===== src/rtl/codon_pkg.sv =====
// Shared nucleotide, amino-acid and codon constants for the translation path.
// Also holds the sequencer state type and the stop-codon test.
package codon_pkg;

    localparam logic [1:0] NT_G = 2'b00;
    localparam logic [1:0] NT_U = 2'b01;
    localparam logic [1:0] NT_A = 2'b10;
    localparam logic [1:0] NT_C = 2'b11;

    // Codes follow first appearance in the U/C/A/G-ordered codon table.
    localparam logic [4:0] AA_PHE   = 5'd0;
    localparam logic [4:0] AA_LEU   = 5'd1;
    localparam logic [4:0] AA_SER   = 5'd2;
    localparam logic [4:0] AA_TYR   = 5'd3;
    localparam logic [4:0] AA_STOP  = 5'd4;
    localparam logic [4:0] AA_CYS   = 5'd5;
    localparam logic [4:0] AA_TRP   = 5'd6;
    localparam logic [4:0] AA_PRO   = 5'd7;
    localparam logic [4:0] AA_HIS   = 5'd8;
    localparam logic [4:0] AA_GLN   = 5'd9;
    localparam logic [4:0] AA_ARG   = 5'd10;
    localparam logic [4:0] AA_ILE   = 5'd11;
    localparam logic [4:0] AA_MET   = 5'd12;
    localparam logic [4:0] AA_THR   = 5'd13;
    localparam logic [4:0] AA_ASN   = 5'd14;
    localparam logic [4:0] AA_LYS   = 5'd15;
    localparam logic [4:0] AA_VAL   = 5'd16;
    localparam logic [4:0] AA_ALA   = 5'd17;
    localparam logic [4:0] AA_ASP   = 5'd18;
    localparam logic [4:0] AA_GLU   = 5'd19;
    localparam logic [4:0] AA_GLY   = 5'd20;
    localparam logic [4:0] AA_TRUNC = 5'd31;

    localparam logic [5:0] CODON_AUG = {NT_A, NT_U, NT_G};
    localparam logic [5:0] CODON_UAA = {NT_U, NT_A, NT_A};
    localparam logic [5:0] CODON_UAG = {NT_U, NT_A, NT_G};
    localparam logic [5:0] CODON_UGA = {NT_U, NT_G, NT_A};

    typedef enum logic {
        SCAN,
        ASM
    } state_e;

    function automatic logic is_stop(input logic [5:0] c);
        return (c == CODON_UAA) || (c == CODON_UAG) || (c == CODON_UGA);
    endfunction

endpackage


===== src/rtl/codon_translation_ctrl_if.sv =====
// Nucleotide-in / amino-acid-out handshake bundle of the translation sequencer.
// slave = the sequencer, master = the source/sink environment.
interface codon_translation_ctrl_if #(
    parameter int CNT_W = 16
);

    logic [1:0]       nt;
    logic             nt_valid;
    logic             nt_last;
    logic             nt_ready;
    logic [4:0]       aa;
    logic             aa_valid;
    logic             aa_ready;
    logic             aa_first;
    logic             aa_last;
    logic             aa_err;
    logic [CNT_W-1:0] protein_cnt;

    modport slave (
        input  nt, nt_valid, nt_last, aa_ready,
        output nt_ready, aa, aa_valid, aa_first, aa_last, aa_err,
        output protein_cnt
    );

    modport master (
        output nt, nt_valid, nt_last, aa_ready,
        input  nt_ready, aa, aa_valid, aa_first, aa_last, aa_err,
        input  protein_cnt
    );

endinterface


===== src/rtl/codon_lut.sv =====
// Combinational standard genetic-code decoder: codon {nt1,nt2,nt3} -> AA code.
// U and C share bit0=1 in the nucleotide encoding, which splits most boxes.
module codon_lut
    import codon_pkg::*;
(
    input  logic [5:0] codon_i,
    output logic [4:0] aa_o
);

    logic py;
    logic [1:0] n3;

    assign py = codon_i[0];
    assign n3 = codon_i[1:0];

    always_comb begin
        aa_o = AA_TRUNC;
        unique case (codon_i[5:2])
            {NT_U, NT_U}: aa_o = py ? AA_PHE : AA_LEU;
            {NT_U, NT_C}: aa_o = AA_SER;
            {NT_U, NT_A}: aa_o = py ? AA_TYR : AA_STOP;
            {NT_U, NT_G}: aa_o = py ? AA_CYS :
                                 (n3 == NT_A) ? AA_STOP : AA_TRP;
            {NT_C, NT_U}: aa_o = AA_LEU;
            {NT_C, NT_C}: aa_o = AA_PRO;
            {NT_C, NT_A}: aa_o = py ? AA_HIS : AA_GLN;
            {NT_C, NT_G}: aa_o = AA_ARG;
            {NT_A, NT_U}: aa_o = (n3 == NT_G) ? AA_MET : AA_ILE;
            {NT_A, NT_C}: aa_o = AA_THR;
            {NT_A, NT_A}: aa_o = py ? AA_ASN : AA_LYS;
            {NT_A, NT_G}: aa_o = py ? AA_SER : AA_ARG;
            {NT_G, NT_U}: aa_o = AA_VAL;
            {NT_G, NT_C}: aa_o = AA_ALA;
            {NT_G, NT_A}: aa_o = py ? AA_ASP : AA_GLU;
            {NT_G, NT_G}: aa_o = AA_GLY;
        endcase
    end

endmodule


===== src/rtl/codon_translation_ctrl.sv =====
// Start-codon scanner and in-frame codon sequencer feeding codon_lut.
// One output register; a new nucleotide is taken only while it is empty.
module codon_translation_ctrl
    import codon_pkg::*;
#(
    parameter int MAX_LEN = 1023,
    parameter int LEN_W   = 10,
    parameter int CNT_W   = 16
) (
    input logic                     clk,
    input logic                     rst_n,
    codon_translation_ctrl_if.slave io
);

    localparam logic [LEN_W-1:0] LEN_ONE = LEN_W'(1);
    localparam logic [LEN_W-1:0] LEN_MAX = LEN_W'(MAX_LEN);
    localparam logic [CNT_W-1:0] CNT_ONE = CNT_W'(1);

    state_e           state_q;
    logic [5:0]       win_q;
    logic [1:0]       fill_q;
    logic [1:0]       phase_q;
    logic [LEN_W-1:0] len_q;
    logic [4:0]       aa_q;
    logic             aa_valid_q;
    logic             aa_first_q;
    logic             aa_last_q;
    logic             aa_err_q;
    logic [CNT_W-1:0] cnt_q;

    logic       acc;
    logic [5:0] win_d;
    logic [1:0] fill_d;
    logic [4:0] lut_aa;

    assign acc    = io.nt_valid && !aa_valid_q;
    assign win_d  = {win_q[3:0], io.nt};
    assign fill_d = (fill_q == 2'd3) ? fill_q : fill_q + 2'd1;

    // In ASM the window holds nt1/nt2, so win_d is the full codon.
    codon_lut u_lut (
        .codon_i (win_d),
        .aa_o    (lut_aa)
    );

    always_ff @(posedge clk or negedge rst_n) begin
        if (!rst_n) begin
            state_q    <= SCAN;
            win_q      <= '0;
            fill_q     <= '0;
            phase_q    <= '0;
            len_q      <= '0;
            aa_q       <= '0;
            aa_valid_q <= 1'b0;
            aa_first_q <= 1'b0;
            aa_last_q  <= 1'b0;
            aa_err_q   <= 1'b0;
            cnt_q      <= '0;
        end else begin
            if (aa_valid_q && io.aa_ready) begin
                aa_valid_q <= 1'b0;
            end
            if (acc) begin
                unique case (state_q)
                    SCAN: begin
                        if (fill_q >= 2'd2 && win_d == CODON_AUG) begin
                            aa_q       <= AA_MET;
                            aa_valid_q <= 1'b1;
                            aa_first_q <= 1'b1;
                            aa_last_q  <= io.nt_last;
                            aa_err_q   <= io.nt_last;
                            len_q      <= LEN_ONE;
                            phase_q    <= '0;
                            win_q      <= '0;
                            fill_q     <= '0;
                            state_q    <= io.nt_last ? SCAN : ASM;
                        end else if (io.nt_last) begin
                            win_q  <= '0;
                            fill_q <= '0;
                        end else begin
                            win_q  <= win_d;
                            fill_q <= fill_d;
                        end
                    end
                    ASM: begin
                        if (phase_q != 2'd2) begin
                            if (io.nt_last) begin
                                aa_q       <= AA_TRUNC;
                                aa_valid_q <= 1'b1;
                                aa_first_q <= 1'b0;
                                aa_last_q  <= 1'b1;
                                aa_err_q   <= 1'b1;
                                win_q      <= '0;
                                fill_q     <= '0;
                                phase_q    <= '0;
                                state_q    <= SCAN;
                            end else begin
                                win_q   <= win_d;
                                phase_q <= phase_q + 2'd1;
                            end
                        end else begin
                            aa_valid_q <= 1'b1;
                            aa_first_q <= 1'b0;
                            phase_q    <= '0;
                            win_q      <= '0;
                            // A stop wins over both the length limit and nt_last.
                            if (is_stop(win_d)) begin
                                aa_q      <= AA_STOP;
                                aa_last_q <= 1'b1;
                                aa_err_q  <= 1'b0;
                                cnt_q     <= cnt_q + CNT_ONE;
                                fill_q    <= '0;
                                state_q   <= SCAN;
                            end else if (io.nt_last || len_q == LEN_MAX) begin
                                aa_q      <= lut_aa;
                                aa_last_q <= 1'b1;
                                aa_err_q  <= 1'b1;
                                fill_q    <= '0;
                                state_q   <= SCAN;
                            end else begin
                                aa_q      <= lut_aa;
                                aa_last_q <= 1'b0;
                                aa_err_q  <= 1'b0;
                                len_q     <= len_q + LEN_ONE;
                            end
                        end
                    end
                endcase
            end
        end
    end

    assign io.nt_ready    = !aa_valid_q;
    assign io.aa          = aa_q;
    assign io.aa_valid    = aa_valid_q;
    assign io.aa_first    = aa_first_q;
    assign io.aa_last     = aa_last_q;
    assign io.aa_err      = aa_err_q;
    assign io.protein_cnt = cnt_q;

endmodule


===== src/flat_wrapper.sv =====
// flat-port wrapper written by rule: the top's interface ports become plain ports
module codon_translation_ctrl_flat import codon_pkg::*;
#(
    parameter int MAX_LEN = 1023,
    parameter int LEN_W   = 10,
    parameter int CNT_W   = 16
)
  (clk, rst_n, io_nt, io_nt_valid, io_nt_last, io_aa_ready, io_nt_ready, io_aa, io_aa_valid, io_aa_first, io_aa_last, io_aa_err, io_protein_cnt);
  codon_translation_ctrl_if #(.CNT_W(CNT_W)) io_i ();
  input logic clk;
  input logic rst_n;
  input wire logic [$bits(io_i.nt)-1:0] io_nt;
  input wire logic [$bits(io_i.nt_valid)-1:0] io_nt_valid;
  input wire logic [$bits(io_i.nt_last)-1:0] io_nt_last;
  input wire logic [$bits(io_i.aa_ready)-1:0] io_aa_ready;
  output wire logic [$bits(io_i.nt_ready)-1:0] io_nt_ready;
  output wire logic [$bits(io_i.aa)-1:0] io_aa;
  output wire logic [$bits(io_i.aa_valid)-1:0] io_aa_valid;
  output wire logic [$bits(io_i.aa_first)-1:0] io_aa_first;
  output wire logic [$bits(io_i.aa_last)-1:0] io_aa_last;
  output wire logic [$bits(io_i.aa_err)-1:0] io_aa_err;
  output wire logic [$bits(io_i.protein_cnt)-1:0] io_protein_cnt;
  assign io_i.nt = io_nt;
  assign io_i.nt_valid = io_nt_valid;
  assign io_i.nt_last = io_nt_last;
  assign io_i.aa_ready = io_aa_ready;
  assign io_nt_ready = io_i.nt_ready;
  assign io_aa = io_i.aa;
  assign io_aa_valid = io_i.aa_valid;
  assign io_aa_first = io_i.aa_first;
  assign io_aa_last = io_i.aa_last;
  assign io_aa_err = io_i.aa_err;
  assign io_protein_cnt = io_i.protein_cnt;
  codon_translation_ctrl #(.MAX_LEN(MAX_LEN), .LEN_W(LEN_W), .CNT_W(CNT_W)) u_core (.clk(clk), .rst_n(rst_n), .io(io_i));
endmodule

===== config.mk =====
export PLATFORM = asap7
export DESIGN_NAME = codon_translation_ctrl_flat
export DESIGN_NICKNAME = d
export VERILOG_FILES = /design/src/rtl/codon_pkg.sv /design/src/rtl/codon_translation_ctrl_if.sv /design/src/rtl/codon_lut.sv /design/src/rtl/codon_translation_ctrl.sv /design/src/flat_wrapper.sv
export SDC_FILE = /design/constraint.sdc
export NUM_CORES = 1
export LEC_CHECK = 0
export ABC_CLOCK_PERIOD_IN_PS = 465
export BUFFER_PORTS_ARGS = -buffer_cell BUFx2_ASAP7_75t_R
export CAP_MARGIN = 20
export CORE_ASPECT_RATIO = 1.5
export CORE_UTILIZATION = 63
export CORNER = BC
export DETAILED_ROUTE_END_ITERATION = 10
export PLACE_DENSITY = 0.87
export SYNTH_ARGS = -nofsm -noshare
export SYNTH_HDL_FRONTEND = slang
export SYNTH_HIERARCHICAL = 1
export SYNTH_MINIMUM_KEEP_SIZE = 0
export SYNTH_SLANG_ARGS = --single-unit

===== constraint.sdc =====
# times in ps, capacitances in fF
create_clock -name clk -period 465 [get_ports clk]
set_input_delay 139.5 -clock clk [delete_from_list [all_inputs] [get_ports clk]]
set_output_delay 139.5 -clock clk [all_outputs]
set_load 5 [all_outputs]

==> impl_metrics.env, run 1 <==
export IMPL_cp_end_kind="register"
export IMPL_synth_avg_cell_area_um2=0.142
export IMPL_crit_path_max_fanout=16
export IMPL_cts_setup_buffers=0
export IMPL_final_min_clock_period_ps=329
export IMPL_ys_ff_latch=44
export IMPL_synth_area_leaders="DFFASRHQNx1, XNOR2x2, INVx1, OR4x1, AO21x1"
export IMPL_reg2reg_slack_ps=184
export IMPL_ios=33
export IMPL_syn2layout_area_growth_pct=15.9
export IMPL_start_util_pct=65.2
export IMPL_grt_max_degree=45
export IMPL_powerDensity_mw_per_mm2=11000
export IMPL_rr_endpoint="u_core/io.protein_cnt[14]"
export IMPL_dp_hpwl_um=520
export IMPL_fin_crit_sh_pct=70.8
export IMPL_leakage_nw=22.5
export IMPL_place_ws_ps=96.0
export IMPL_dpl_cell_area_um2=42.7
export IMPL_setup_ws_ps=136
export IMPL_nFillCells=293
export IMPL_grt_usage_pct=9.06
export IMPL_netlist_area_um2=37.5
export IMPL_worst_setup_path_start_kind="input pin"
export IMPL_multi_input_area_um2=17.6
export IMPL_synthCells=264
export IMPL_slew_violations=0
export IMPL_synth_cell_types=35
export IMPL_drive_gt1_share_pct=29.2
export IMPL_cts_resized=0
export IMPL_clock_latency_ps=41
export IMPL_tritoncts="done"
export IMPL_coreArea_um2=57.5
export IMPL_die_x_um=8.30
export IMPL_yosys_area_top_type="DFFASRHQNx1"
export IMPL_yosysSeqAreaShare_pct=44.5
export IMPL_cts_max_path_buffers=2
export IMPL_antenna_left=0
export IMPL_die_h_um=11.4
export IMPL_slowest_delay_ps=48
export IMPL_cp_slowest_cell="OR5x1"
export IMPL_grt_pass1_wl_um=1120
export IMPL_hold_buffers=0
export IMPL_worstPathCellList="BUFx2, NAND2x2, OR4x1, OR5x1, OR5x1, OR4x1, XNOR2x2"
export IMPL_grt_ovfl_total=0
export IMPL_regArea_um2=16.7
export IMPL_num_antenna_cells=0
export IMPL_drc=0
export IMPL_synth_top_area_share_pct=44.5
export IMPL_startpoint="io_nt_valid"
export IMPL_yosys_warnings=34
export IMPL_io_buffers=32
export IMPL_max_freq_mhz=3040
export IMPL_crit_type="input pin to register"
export IMPL_cts_clk_slew_worst_paths_ps=28
export IMPL_h_tree_depth=2
export IMPL_r2r_cells=6
export IMPL_ir_worst_vdd_mv=2.33
export IMPL_vias=2633
export IMPL_gp_congestion=0.532
export IMPL_hold_viol_final=0
export IMPL_grt_pass1_vias=2432
export IMPL_ys_async_sr_fraction_pct=100
export IMPL_worst_slew_pin_slew_ps=150
export IMPL_avgViaCountPerCell=6.47
export IMPL_layout_nets=345
export IMPL_worst_ep_required_time_ps=493
export IMPL_cts_made_buffers=5
export IMPL_finalSetupTns_ps=0
export IMPL_root_buffer="BUFx2"
export IMPL_wl_um=682
export IMPL_drtIter0Drc=74
export IMPL_synth_top_cells_by_count="INVx1, DFFASRHQNx1, AO21x1, XNOR2x2, OR4x1"
export IMPL_r2r_start="u_core/io.aa_valid"
export IMPL_min_path_type="register to register"
export IMPL_crit_path_end="u_core/io.protein_cnt[14]"
export IMPL_arrival_ps=358
export IMPL_wl_per_cell_um=1.68
export IMPL_status="finished, final reports clean"
export IMPL_die_area_um2=95.0
export IMPL_rsz0062_at_grt="false"
export IMPL_clock_sinks=44
export IMPL_synth_ff_type="DFFASRHQNx1"
export IMPL_fin_skew_ps=4.98
export IMPL_final_setup_viol_count=0
export IMPL_firstDrtPassIters=3
export IMPL_yosysMostFrequentCell="INVx1"
export IMPL_timing_slew_headroom_pct=53.2
export IMPL_rows=34
export IMPL_final_area_um2=43.4
export IMPL_drv_cap=0
worst min-delay path by stage:
stage | start | to | slack, ps | cells past startpoint
after floorplan | u_core/io.aa_err | u_core/io.aa_err | 37 | 1
after global placement | u_core/io.aa_err | u_core/io.aa_err | 38 | 1
after detailed placement | u_core/io.aa[0] | u_core/io.aa[0] | 38 | 1
after CTS | u_core/io.aa[0] | u_core/io.aa[0] | 38 | 1
after global routing | u_core/io.aa[1] | u_core/io.aa[1] | 39 | 1
final | u_core/io.aa[0] | u_core/io.aa[0] | 39 | 1
state kept, by name, indices dropped and copies added, names as in the netlist:
| signal | count |
|---|---|
| u_core/win_q | 4 |
| u_core/fill_q | 2 |
| u_core/phase_q | 2 |
| u_core/io.protein_cnt | 16 |
| u_core/state_q | 1 |
| u_core/io.aa | 5 |
| u_core/io.aa_first | 1 |
| u_core/len_q | 10 |
| u_core/io.aa_valid | 1 |
| u_core/io.aa_err | 1 |
| u_core/io.aa_last | 1 |
through the flow:
step	total power [mW]	instances	hold WS, ps	utilization [%]
floorplan	0.380	307	36.9	-
global placement	0.397	399	38.2	74.3
detailed placement	0.400	399	38.4	74.3
CTS	0.476	407	38.2	75.6
global route	0.493	407	39.2	75.6
finish	0.478	407	38.8	75.6
cell usage in the layout, fill, tap and decap left out, types with 2 or more instances in the layout:
| master | count |
|---|---|
| BUFx2 | 38 |
| AND3x1 | 5 |
| OR3x1 | 12 |
| OR2x2 | 10 |
| NOR2x1 | 12 |
| AO21x1 | 16 |
| DFFASRHQNx1 | 44 |
| AO221x1 | 2 |
| AOI22x1 | 3 |
| OAI21x1 | 7 |
| XNOR2x2 | 15 |
| INVx1 | 47 |
| TIEHIx1 | 44 |
| NAND2x1 | 10 |
| OR4x1 | 14 |
| AND4x1 | 4 |
| AOI21x1 | 2 |
| AO32x1 | 2 |
| OA211x2 | 4 |
| OA21x2 | 9 |
| XOR2x2 | 3 |
| OR5x1 | 7 |
| AND2x2 | 13 |
| AO22x1 | 5 |
worst max-delay path: cells and delay by family:
| kind | cells | cell delay (ps) |
|---|---|---|
| xor+xnor | 1 | 21 |
| simple gates | 5 | 179 |
| buf+inv | 1 | 14 |
power breakdown:
part           switching (mW)  internal, mW  total [mW]
combinational           0.121        0.0897       0.211
clock                  0.0464        0.0331      0.0796
sequential             0.0352         0.152       0.188
total                   0.202         0.275       0.478
area by class of cell:
type,count,area share [%]
inverter,48,4.93
tie,44,4.43
clock inverter,1,0.168
multi-input combinational,163,40.6
sequential,44,38.4
timing repair buffer,32,5.37
tap,68,4.56
clock buffer,7,1.54
cell families (layout without fill, tap and decap cells):
kind of cell | Yosys count | after routing | synth area share [%]
other | 1 | 44 | 0.117
AO/OA/AOI/OAI | 52 | 52 | 15.6
buffers and inverters | 56 | 88 | 8.36
AND/OR/NAND/NOR | 92 | 92 | 23.3
flip-flops | 44 | 44 | 44.5
XOR/XNOR | 19 | 19 | 8.16
layer usage:
layer / wire length, µm / vias up / share of wire [%] / GRT usage (%)
M7: 0 / - / 0 / 0
M6: 0 / 0 / 0 / 0
M5: 28 / 0 / 4.1 / 3.28
M4: 52 / 30 / 7.6 / 2.26
M3: 384 / 149 / 56 / 20.0
M2: 215 / 1463 / 32 / 18.6
M1: - / 991 / - / -
Power figures use the tool's default switching activity.
==> inputs of run 2 (changes only) <==
--- a/config.mk
+++ b/config.mk
@@ -5,14 +5,15 @@
 export SDC_FILE = /design/constraint.sdc
 export NUM_CORES = 1
 export LEC_CHECK = 0
-export ABC_CLOCK_PERIOD_IN_PS = 465
+export ABC_AREA = 1
+export ABC_CLOCK_PERIOD_IN_PS = 300
 export BUFFER_PORTS_ARGS = -buffer_cell BUFx2_ASAP7_75t_R
 export CAP_MARGIN = 20
 export CORE_ASPECT_RATIO = 1.5
-export CORE_UTILIZATION = 63
+export CORE_UTILIZATION = 54
 export CORNER = BC
 export DETAILED_ROUTE_END_ITERATION = 10
-export PLACE_DENSITY = 0.87
+export PLACE_DENSITY = 0.79
 export SYNTH_ARGS = -nofsm -noshare
 export SYNTH_HDL_FRONTEND = slang
 export SYNTH_HIERARCHICAL = 1
==> constraint.sdc (replaced) <==
# times in ps, capacitances in fF
create_clock -name clk -period 300 [get_ports clk]
set_input_delay 90 -clock clk [delete_from_list [all_inputs] [get_ports clk]]
set_output_delay 90 -clock clk [all_outputs]
set_load 5 [all_outputs]
==> run 2 against run 1 <==
Compared with the run above: final cell count grew 29%; register-to-register slack lost 120 ps; sequential power increased by 47%.
==> impl_metrics.env, run 2 <==
export IMPL_pwr_share_comb_pct=54.8
export IMPL_fin_crit_sh_pct=78.3
export IMPL_status="finished, final reports clean"
export IMPL_final_area_um2=53.3
export IMPL_worst_setup_path_start_kind="register"
export IMPL_pwr_share_seq_pct=30.8
export IMPL_arrival_ps=145
export IMPL_worst_ep_required_time_ps=210
export IMPL_layout_common_cells="INVx1, NOR2x1, DFFASRHQNx1, TIEHIx1, NAND2x1"
export IMPL_cts_setup_buffers=0
export IMPL_final_min_clock_period_ps=235
export IMPL_ys_async_sr_fraction_pct=100
export IMPL_layout_nets=447
export IMPL_rsz0062_at_grt="false"
export IMPL_tritoncts="done"
export IMPL_synth_compound_area_share_pct=18.7
export IMPL_start_util_pct=55.9
export IMPL_largest_reg_flops=16
export IMPL_clock_latency_ps=44
export IMPL_synth_area_leaders="DFFASRHQNx1, OAI21x1, NOR2x1, NAND2x1, INVx1"
export IMPL_grt_usage_pct=7.86
export IMPL_dpl_cell_area_um2=52.5
export IMPL_yosysMostFrequentCell="INVx1"
export IMPL_ys_ff_latch=44
export IMPL_cts_max_path_buffers=2
export IMPL_io_buffers=32
export IMPL_gp_congestion=0.540
export IMPL_slew_violations=0
export IMPL_grt_max_degree=45
export IMPL_finalSetupTns_ps=0
export IMPL_yosysSeqAreaShare_pct=35.6
export IMPL_hold_viol_final=0
export IMPL_grt_pass1_wl_um=1320
export IMPL_root_buffer="BUFx4"
export IMPL_antenna_left=0
export IMPL_powerDensity_mw_per_mm2=16900
export IMPL_final_common_cell="INVx1"
export IMPL_drive_gt1_share_pct=23.1
export IMPL_synthCells=363
export IMPL_cts_clk_slew_worst_paths_ps=21
export IMPL_min_delay_start="u_core/phase_q[0]"
export IMPL_p_int_mw=0.446
export IMPL_synth_comb_area_leader="simple AND/OR/NAND/NOR gates"
export IMPL_vias=3054
export IMPL_route_m3_wl_um=440
export IMPL_synth_top_cells_by_count="INVx1, DFFASRHQNx1, NOR2x1, NAND2x1, OAI21x1"
export IMPL_min_path_type="register to register"
export IMPL_fin_skew_ps=2.48
export IMPL_num_antenna_cells=0
export IMPL_max_freq_mhz=4260
export IMPL_synth_xor_area_share_pct=4.80
export IMPL_synth_cell_types=35
export IMPL_worst_slew_pin_slew_ps=147
export IMPL_syn2layout_area_growth_pct=13.8
export IMPL_hold_buffers=0
export IMPL_cts_made_buffers=5
export IMPL_clkPwrFrac_pct=14.3
export IMPL_h_tree_depth=2
export IMPL_die_x_um=9.60
export IMPL_drc=0
export IMPL_synth_avg_cell_area_um2=0.129
export IMPL_drv_cap=0
export IMPL_yosys_area_top_type="DFFASRHQNx1"
export IMPL_clock_sinks=44
export IMPL_wl_m2_um=257
export IMPL_coreArea_um2=83.7
export IMPL_die_h_um=13.4
export IMPL_leakage_nw=27.7
export IMPL_synth_ff_type="DFFASRHQNx1"
export IMPL_wl_m4_um=47
export IMPL_cts_resized=0
export IMPL_drtIter0Drc=49
export IMPL_nFillCells=454
export IMPL_netlist_area_um2=46.8
export IMPL_p_switching_mw=0.452
export IMPL_wl_per_cell_um=1.46
export IMPL_rows=41
export IMPL_timing_slew_headroom_pct=54.2
export IMPL_firstDrtPassIters=4
export IMPL_yosys_warnings=34
export IMPL_die_area_um2=129
export IMPL_synthSimpleGateAreaFrac_pct=30.8
export IMPL_synth_top_area_share_pct=35.6
export IMPL_p_sw_share_pct=50.3
export IMPL_grt_pass1_vias=3016
export IMPL_synthAdderAreaFrac_pct=0
export IMPL_r2r_start="u_core/state_q"
export IMPL_crit_type="register to output pin"
export IMPL_grt_ovfl_total=0
export IMPL_cp_end_kind="output pin"
export IMPL_avgViaCountPerCell=5.84
export IMPL_ir_worst_vdd_mv=3.91
export IMPL_wl_um=763
export IMPL_crit_path_max_fanout=4
export IMPL_hold_slack_ps=39.8
export IMPL_ios=33
export IMPL_startpoint="u_core/io.protein_cnt[13]"
export IMPL_final_setup_viol_count=0
export IMPL_dp_hpwl_um=608
## run 2: cell count changes after synthesis, sizes merged, moves of 8 or more
cell	previous run	this run
NAND3	0	8
OR3	13	3
INV	48	72
OR4	15	3
XNOR2	16	0
XOR2	3	14
OR2	10	2
NAND2	11	47
NOR2	12	50
OAI21	7	39
AOI21	2	14
## run 2: kinds of logic (layout without fill, tap and decap cells)
| logic type | after synthesis | in the layout |
|---|---|---|
| AO/OA/AOI/OAI | 78 | 78 |
| AND/OR/NAND/NOR | 146 | 146 |
| buffers and inverters | 80 | 115 |
| XOR/XNOR | 14 | 14 |
| other | 1 | 44 |
| flip-flops | 44 | 44 |
## run 2: path summary, 6_finish.rpt
| kind | endpoint | slack, ps | depth (start not counted) |
|---|---|---|---|
| max | io_protein_cnt[13] | 65 | 2 |
| min | u_core/phase_q[0] | 40 | 1 |
| max reg2reg | u_core/len_q[8] | 66 | 8 |
| min reg2reg | u_core/phase_q[0] | 40 | 1 |
| max in group asynchronous | u_core/io.protein_cnt[1] | 199 | 1 |
| min in group asynchronous | u_core/io.aa[4] | 73 | 1 |
## run 2: per-stage QoR
step,cells,util [%],worst slack [ps],power (mW)
after detailed placement,515,62.7,35.5,0.776
after global routing,523,63.6,56.1,0.932
after floorplan,406,-,69.9,0.729
final,523,63.6,65.1,0.898
after global placement,515,62.7,39.5,0.770
after CTS,523,63.6,63.7,0.903
## run 2: cell type report
type                    instances  area [µm²]  share of cell area [%]
multi-input cells             238        25.4                    47.7
flip-flops and latches         44        16.7                    31.3
inverters                      72        3.51                    6.60
repair buffers                 35        2.60                    4.87
well taps                      82        2.39                    4.49
tie cells                      44        1.92                    3.61
clock buffers                   5       0.510                   0.958
clock inverters                 3       0.262                   0.493
## run 2: worst max-delay path: stages, from the launching register on
cell	delay, ps
DFFASRHQNx1	55
INVx1	21
BUFx2	24
## run 2: power by group through the flow
stage,clock (mW),combinational [mW],sequential (mW)
finish,0.129,0.492,0.277
global route,0.137,0.515,0.280
CTS,0.131,0.495,0.277
detailed placement,0,0.494,0.283
global placement,0,0.489,0.281
floorplan,0,0.452,0.277
## run 2: per-layer routing
layer  up-vias  share of wire, %  GRT usage (%)
M3         105                58           18.4
M5           0               2.2           2.18
M4          22               6.2           1.87
M2        1687                34           15.4
M6           0                 0              0
M1        1240                 -              -
M7           -                 0              0
